`src/rtl/mix_pkg.sv`:
```
// mix_pkg: shared widths, frame/word types and the digest rotate for the mixer output stage.
package mix_pkg;
  localparam int WORD_W = 32;
  localparam int N_WORDS = 8;
  localparam int IDX_W = $clog2(N_WORDS);
  localparam int FRAME_W = N_WORDS * WORD_W;
  typedef logic [WORD_W-1:0] word_t;
  typedef logic [FRAME_W-1:0] frame_t;
  function automatic word_t rotl5(input word_t w);
    return {w[WORD_W-6:0], w[WORD_W-1:WORD_W-5]};
  endfunction
endpackage

```
`src/rtl/mix_frame_fifo.sv`:
```
// mix_frame_fifo: DEPTH-entry register FIFO of whole frames with registered ready/empty flags.
module mix_frame_fifo
  import mix_pkg::*;
#(
  parameter int DEPTH = 2
) (
  input  logic   clk,
  input  logic   rst,
  input  logic   push_i,
  input  logic   pop_i,
  input  frame_t data_i,
  output frame_t data_o,
  output logic   ready_o,
  output logic   empty_o
);
  localparam int PW = $clog2(DEPTH);
  localparam int OW = $clog2(DEPTH + 1);
  frame_t mem_q [DEPTH];
  logic [PW-1:0] wr_q, rd_q;
  logic [OW-1:0] occ_q, occ_d;
  logic ready_q, empty_q;
  assign occ_d = occ_q + OW'(push_i) - OW'(pop_i);
  assign data_o = mem_q[rd_q];
  assign ready_o = ready_q;
  assign empty_o = empty_q;
  always_ff @(posedge clk) begin
    if (push_i) mem_q[wr_q] <= data_i;
  end
  // ready stays low through reset and rises on the first clock after release
  always_ff @(posedge clk or posedge rst) begin
    if (rst) begin
      wr_q <= '0;
      rd_q <= '0;
      occ_q <= '0;
      ready_q <= 1'b0;
      empty_q <= 1'b1;
    end else begin
      if (push_i) wr_q <= wr_q + PW'(1);
      if (pop_i) rd_q <= rd_q + PW'(1);
      occ_q <= occ_d;
      ready_q <= occ_d < OW'(DEPTH);
      empty_q <= occ_d == '0;
    end
  end
endmodule

```
`src/rtl/mix_frame_serializer.sv`:
```
// mix_frame_serializer: buffers mixer frames and streams them word by word,
// folding each frame into a digest and counting completed frames.
module mix_frame_serializer
  import mix_pkg::*;
#(
  parameter int DEPTH = 2,
  parameter int CNT_W = 16
) (
  input  logic                      clk,
  input  logic                      rst,
  input  logic                      in_valid,
  output logic                      in_ready,
  input  logic [N_WORDS*WORD_W-1:0] in_data,
  output logic                      out_valid,
  input  logic                      out_ready,
  output logic [WORD_W-1:0]         out_data,
  output logic [IDX_W-1:0]          out_idx,
  output logic                      out_last,
  output logic                      digest_valid,
  output logic [WORD_W-1:0]         digest,
  output logic [CNT_W-1:0]          frame_cnt
);
  frame_t head;
  logic empty, push, xfer, last, done, dv_q;
  word_t word, fold, acc_q, acc_d, digest_q, digest_d;
  logic [IDX_W-1:0] idx_q, idx_d;
  logic [CNT_W-1:0] cnt_q, cnt_d;
  assign push = in_valid && in_ready;
  mix_frame_fifo #(.DEPTH(DEPTH)) u_fifo (
    .clk(clk),
    .rst(rst),
    .push_i(push),
    .pop_i(done),
    .data_i(in_data),
    .data_o(head),
    .ready_o(in_ready),
    .empty_o(empty)
  );
  always_comb begin
    out_valid = !empty;
    last = idx_q == IDX_W'(N_WORDS - 1);
    word = head[idx_q*WORD_W +: WORD_W];
    xfer = out_valid && out_ready;
    done = xfer && last;
    fold = rotl5(acc_q) ^ word;
    idx_d = xfer ? idx_q + IDX_W'(1) : idx_q;
    acc_d = done ? '0 : xfer ? fold : acc_q;
    digest_d = done ? fold : digest_q;
    cnt_d = cnt_q + CNT_W'(done);
  end
  // word is masked so stale buffer contents never leak while empty
  assign out_data = out_valid ? word : '0;
  assign out_idx = idx_q;
  assign out_last = out_valid && last;
  assign digest_valid = dv_q;
  assign digest = digest_q;
  assign frame_cnt = cnt_q;
  always_ff @(posedge clk or posedge rst) begin
    if (rst) begin
      idx_q <= '0;
      acc_q <= '0;
      digest_q <= '0;
      dv_q <= 1'b0;
      cnt_q <= '0;
    end else begin
      idx_q <= idx_d;
      acc_q <= acc_d;
      digest_q <= digest_d;
      dv_q <= done;
      cnt_q <= cnt_d;
    end
  end
endmodule

```
`config.mk`:
```
export PLATFORM = ihp-sg13g2
export DESIGN_NAME = mix_frame_serializer
export DESIGN_NICKNAME = d
export VERILOG_FILES = /design/src/rtl/mix_pkg.sv /design/src/rtl/mix_frame_fifo.sv /design/src/rtl/mix_frame_serializer.sv
export SDC_FILE = /design/constraint.sdc
export NUM_CORES = 1
export LEC_CHECK = 0
export ABC_AREA = 1
export BUFFER_PORTS_ARGS = -buffer_cell sg13g2_buf_2
export CAP_MARGIN = 20
export CORE_MARGIN = 20
export CORE_UTILIZATION = 30
export DETAILED_ROUTE_END_ITERATION = 12
export GPL_TIMING_DRIVEN = 0
export HOLD_SLACK_MARGIN = 0.15
export PLACE_DENSITY_LB_ADDON = 0.25
export REMOVE_ABC_BUFFERS = 1
export SETUP_SLACK_MARGIN = 0.2
export SLEW_MARGIN = 30
export SYNTH_ARGS = -nofsm -noshare
export SYNTH_HDL_FRONTEND = slang
export SYNTH_SLANG_ARGS = --single-unit
```
`constraint.sdc`:
```
create_clock -name clk -period 2.3 [get_ports clk]
set_input_delay 0.115 -clock clk [delete_from_list [all_inputs] [get_ports clk]]
set_output_delay 0.115 -clock clk [all_outputs]
set_load 0.05 [all_outputs]
```
Word-level counts from Yosys, hierarchy flattened --
Memory sizes are Yosys's and may differ from the RTL's. Cells that the tools add are included.
Storage, ports and cells: flip-flop bits (word level) 90, bits in latches 0, RAM bits 512, memory bits (read-only) 0, input bits 260, output and inout port bits 87, memories 1
Operators by class: add/sub/neg operators 6, multipliers 0, div/mod/pow operators 0, magnitude comparators 1, equality and inequality tests 1, shift operators 1, muxes and demuxes 5, bitwise logic cells 1, reduce and logical (&&, ||, !) cells 7
Memory list:
- u_fifo.mem_q | depth 2, bits a word 256, rd ports 1, clocked after Yosys merged registers in 0, write ports 1, RTL line mix_frame_fifo.sv:18 | frame_t mem_q [DEPTH];
Operators with widths (count):
- $shiftx 256x9->32 | 1
- $mux 32 | 3
- $xor 32x32->32 | 1
- $add 16x1->16 | 1
- $logic_and 1x1->1 | 4
- $add 3x1->3 const B | 1
- $eq 3x3->1 const B | 1
- $add 1x1->1 const B | 2
- $add 2x1->2 | 1
- $logic_not 2->1 | 1
- $lt 2x2->1 const B | 1
- $mux 1 | 2
- $reduce_bool 2->1 | 1
- $sub 2x1->2 | 1
- $logic_not 1->1 | 1

Longest topological paths before layout --
depth in word-level cells 5, mapped depth 15, depth with buffers taken out 11

By module --
Synthesis repeated with hierarchy kept, for this count alone.
Unflattened totals: cell total of the unflattened synthesis 3018, area total of the unflattened synthesis 53837.4 um^2
By module, submodules not included:
- mix_frame_fifo | instances 1, cells an instance 2229, area each 43420.4 um^2
- mix_frame_serializer | instances 1, cells an instance 789, area each 10417.0 um^2

Worst setup path before layout --
No wires, ideal clock.
path type register to register, start point reg idx_q[0] (netlist: out_idx[0]), end point reg cnt_q[15] (netlist: frame_cnt[15]), setup time 120 ps, data arrival time 1809 ps, required time 2180 ps, slack 371 ps, cell stages (with the launch flop) 15, path buffers 4, clock period less this slack 1929 ps, path through dfrbpq_1 -> buf_8 -> nand2_2 -> buf_8 -> nor2b_2 -> nand4_1 -> buf_4 -> nor3_2 -> nand4_1 -> buf_2 -> nor3_2 -> nand4_1 -> nor3_2 -> nand3_1 -> nand2_1
Between the ends: cells in the longest elaborated chain, start to end 3
Ends and longest elaborated chain:
- from (decl) | RTL line mix_frame_serializer.sv:26 | logic [IDX_W-1:0] idx_q, idx_d;
- from (signal assigned) | RTL line mix_frame_serializer.sv:66 | idx_q <= idx_d;
- $eq 3x3->1 | RTL line mix_frame_serializer.sv:41 | last = idx_q == IDX_W'(N_WORDS - 1);
- $logic_and 1x1->1 | RTL line mix_frame_serializer.sv:44 | done = xfer && last;
- $add 16x1->16 | RTL line mix_frame_serializer.sv:49 | cnt_d = cnt_q + CNT_W'(done);
- net cnt_d[15] | RTL line mix_frame_serializer.sv:27 | logic [CNT_W-1:0] cnt_q, cnt_d;
- to (signal assigned) | RTL line mix_frame_serializer.sv:70 | cnt_q <= cnt_d;
- to (decl) | RTL line mix_frame_serializer.sv:27
The timed path passes the listed nets, and every way through them passes these cells. A chain may end at the register's enable or synchronous reset.

Final worst setup path --
start point reg idx_q[1] (netlist: out_idx[1]), end point reg acc_q[24]
Between the ends: cells in the longest elaborated chain, start to end 4
Ends and longest elaborated chain:
- $shiftx 256x9->32 | RTL line mix_frame_serializer.sv:42 | word = head[idx_q*WORD_W +: WORD_W];
- $xor 32x32->32 | RTL line mix_frame_serializer.sv:45 | fold = rotl5(acc_q) ^ word;
- $mux 32 (2 in a row) | RTL line mix_frame_serializer.sv:47 | acc_d = done ? '0 : xfer ? fold : acc_q;
- to (signal assigned) | RTL line mix_frame_serializer.sv:61 | acc_q <= '0;
- to (signal assigned) | RTL line mix_frame_serializer.sv:67 | acc_q <= acc_d;
- to (decl) | RTL line mix_frame_serializer.sv:25 | word_t word, fold, acc_q, acc_d, digest_q, digest_d;
Parallel ways exist; a longest one is shown, timed or not. The select of a mux whose other input is x is not followed.

==> results.cfg <==
[global_route]
grt_use_metal3_pct = 14.4
busiest_layer = Metal2
grt_antenna_before_repair = 1
grt.total_usage_pct = 8.79
grt_use_metal4_pct = 0.00199
grtUsagemetal2_pct = 21.5
grt_pass1_vias = 26600
grt.overflow.total = 0
grt_pass1_wl_um = 207000
grt_start_max_net_pins = 17

[synthesis]
yosys_warnings = 1
synth_area_um2 = 52000
synth_top_area_cell = dfrbpq_1
synth_seq_area_share_pct = 56.7
ys_seq_elements = 602
synth.top_cell.area_share_pct = 56.7
synth_cell_type_count = 26
yosys-top-cells-area = dfrbpq_1 57%, o21ai_1 12%, nand2_1 7.6%, nand2b_1 5.7%, inv_1 4.2%
synth_area_per_cell_um2 = 15.7
synth_cells = 3319

[clocking]
cts_tree = built
cts-root-buf = buf_16
htree_levels = 4
numCtsBuffers = 93
cts_sinks = 602
clockBufferDepth = 3
clk_latency_ns = 0.37
clk_pin_slew_ns = 0.02

[power_and_ir_drop]
p_switching_uw = 16000
peakVddDrop_v = 0.0159
seq_power_share_pct = 42.6
combPwrFrac_pct = 39.1
p_int_uw = 36100
switching_share_pct = 30.8
power_leakage_uw = 6.59
powerDensity_nw_per_um2 = 698
p_clk_share_pct = 18.3

[timing]
drv_fanout = 1
fin_crit_ns = 2.03
finClkSkew_ns = 0.0279
hold_viol = 0
max_freq_ghz = 0.493
period_share_pct = 88.1
final.setup.worst_slack_ns = 0.273
relSlewSlack_pct = 85.2
rsz0062_at_grt = yes
finalSetupViolCount = 0
drv_slew = 0
worstMarginPinSlew_ns = 0.372

[layout]
seq_area_um2 = 29500
n_antenna_cell = 0
multi_input_area_um2 = 18800
syn_to_final_growth_pct = 43.6
final_cell_count_no_fill = 4927
nFillCells = 10400
final_cell_mix = 667 x o21ai_1, 597 x dfrbpq_1, 541 x nand2_1
stdcell_area_um2 = 74600
layout_commonest_cell = o21ai_1
nets = 5184
drive_above_1_share_pct = 14.7

[status]
violations = max-fanout violations
status = finished with violations

[critical_path]
critical-path-slowest-cell = dfrbpq_2
crit_buf_inv = 15
worst_ep_required_time_ns = 2.52
critical_path_class = reg -> reg
cp_top_family = buffers and inverters
cp_max_fo = 6
crit_path_cell_trace = buf_8, inv_8, nor2_2, buf_8, buf_16, buf_16, inv_8, buf_16, buf_16, a21oi_2, o21ai_1, nand3_1, o21ai_1, buf_1, buf_1, buf_1, buf_1, buf_1, buf_1, buf_2, xnor2_1, nand2_1, o21ai_1
startpoint_type = flop
slowest_delay_ns = 0.19
crit_top_cell = buf_1
cp_data_arrival_time_ns = 2.25
endpoint_kind = flop

[detailed_routing]
drc_errors = 0
drtAntennaViolNets = 0
wl_um = 148000
wl_metal3_um = 65100
viasPerCell = 5.29
drt_iter0_drc = 1082
vias = 26100
metal2_length_um = 80600
wire_per_inst_um = 30.0
first_pass_iters = 4
wl_metal4_um = 2100

[placed_design]
gp_congestion = 0.524
io_buffers = 346
place_area_um2 = 59800
dp_hpwl_um = 110000
pre_cts_ws_ns = -1.59
dp.cells = 4319

[die]
initial_core_util_pct = 30.3
nWellTaps = 0
rows = 109
dieArea_um2 = 208000
dieWidth_um = 456
num_io_pins = 347
core_area_um2 = 171000
die_h_um = 456

[flow_run]
max-cap-violations = 0

[min_path]
holdCritPathClass = reg -> reg
-- power by group through the flow --
stage                     sequential [uW]  clock [uW]  combinational [uW]
after floorplan                     22900           0               10000
after global placement              21300           0               12800
after detailed placement            22300           0               15800
after CTS                           22200        9640               19100
after global routing                22500       10000               22500
final                               22200        9520               20400
-- flip-flops by register name, summed over array words and instances (netlist names) --
name and cells:
u_fifo.ready_o 1, u_fifo.wr_q 1, u_fifo.occ_q 2, acc_q 32
u_fifo.empty_o 1, digest_valid 1, u_fifo.rd_q 1, frame_cnt 16
out_idx 3, u_fifo.mem_q 512, digest 32
-- cells by family (layout without fill, tap and decap cells) --
group / Yosys count / in the layout / synth area share, %
AOI/OAI and AO/OA: 844 / 844 / 15.0
xor gates and xnor gates: 50 / 50 / 1.40
buffers and inverters: 633 / 1730 / 7.58
DFF: 602 / 602 / 56.7
muxes: 23 / 23 / 0.803
other: 1 / 512 / 0.0140
and+or+nand+nor: 1166 / 1166 / 18.5
-- through the flow --
stage	setup TNS [ns]	power, uW	hold slack, ns	utilization, %
floorplan	-3377.05	32900	0.239	-
global placement	-6911.90	34100	0.275	33.3
detailed placement	-112.41	38100	0.279	34.9
CTS	0	51000	0.224	41.7
global route	0	55000	0.138	43.6
finish	0	52100	0.282	43.6
-- synthesized netlist by cell type (all sizes together) --
| library cell | number |
|---|---|
| nor2 | 50 |
| nand2b | 328 |
| a21o | 38 |
| inv | 397 |
| nor3 | 5 |
| a22oi | 2 |
| nand4 | 35 |
| o21ai | 667 |
| a21oi | 137 |
| nor2b | 10 |
| dfrbpq | 602 |
| buf | 236 |
| xnor2 | 45 |
| xor2 | 5 |
| and2 | 1 |
| nand2 | 543 |
| tiehi | 1 |
| nand3 | 194 |
| mux2 | 23 |
-- layer usage --
layer   vias to the layer above  share of wire (%)
Metal1                    13900                  -
Metal2                    11900                 55
Metal3                      310                 44
Metal4                        4                1.4
Metal5                        -              0.032
-- layout make-up --
type / instances / area share, %
Sequential cell: 602 / 39.5
Multi-Input combinational cell: 2083 / 25.1
Timing Repair Buffer: 1235 / 21.4
Clock buffer: 98 / 5.96
Tie cell: 512 / 4.98
Inverter: 397 / 3.00
-- worst register-to-register path, delay by kind of cell (launching register included) --
kind	cells	stage delay [ns]
flops	1	0.19
simple gates	3	0.29
compound gates	4	0.31
xor+xnor	1	0.10
buf+inv	15	1.00
-- path summary, 6_finish.rpt --
check                           cells after the start           startpoint             endpoint  slack (ns)
worst max-delay path                               23           out_idx[1]            acc_q[24]        0.27
worst min-delay path                                2  u_fifo.mem_q[1][79]  u_fifo.mem_q[1][79]        0.28
worst max register to register                     23           out_idx[1]            acc_q[24]        0.27
worst min register to register                      2  u_fifo.mem_q[1][79]  u_fifo.mem_q[1][79]        0.28
max in group asynchronous                           7                  rst            acc_q[31]        0.87
min in group asynchronous                           4                  rst        frame_cnt[14]        0.60
-- timing repair --
action                                 CTS  global route
setup buffers                           94            54
hold buffers                           259           103
endpoints found under the hold margin  522           179
pin swaps                               34            58
setup endpoints to repair              161            97
resized for setup                      403           161
Power figures use the tool's default switching activity.
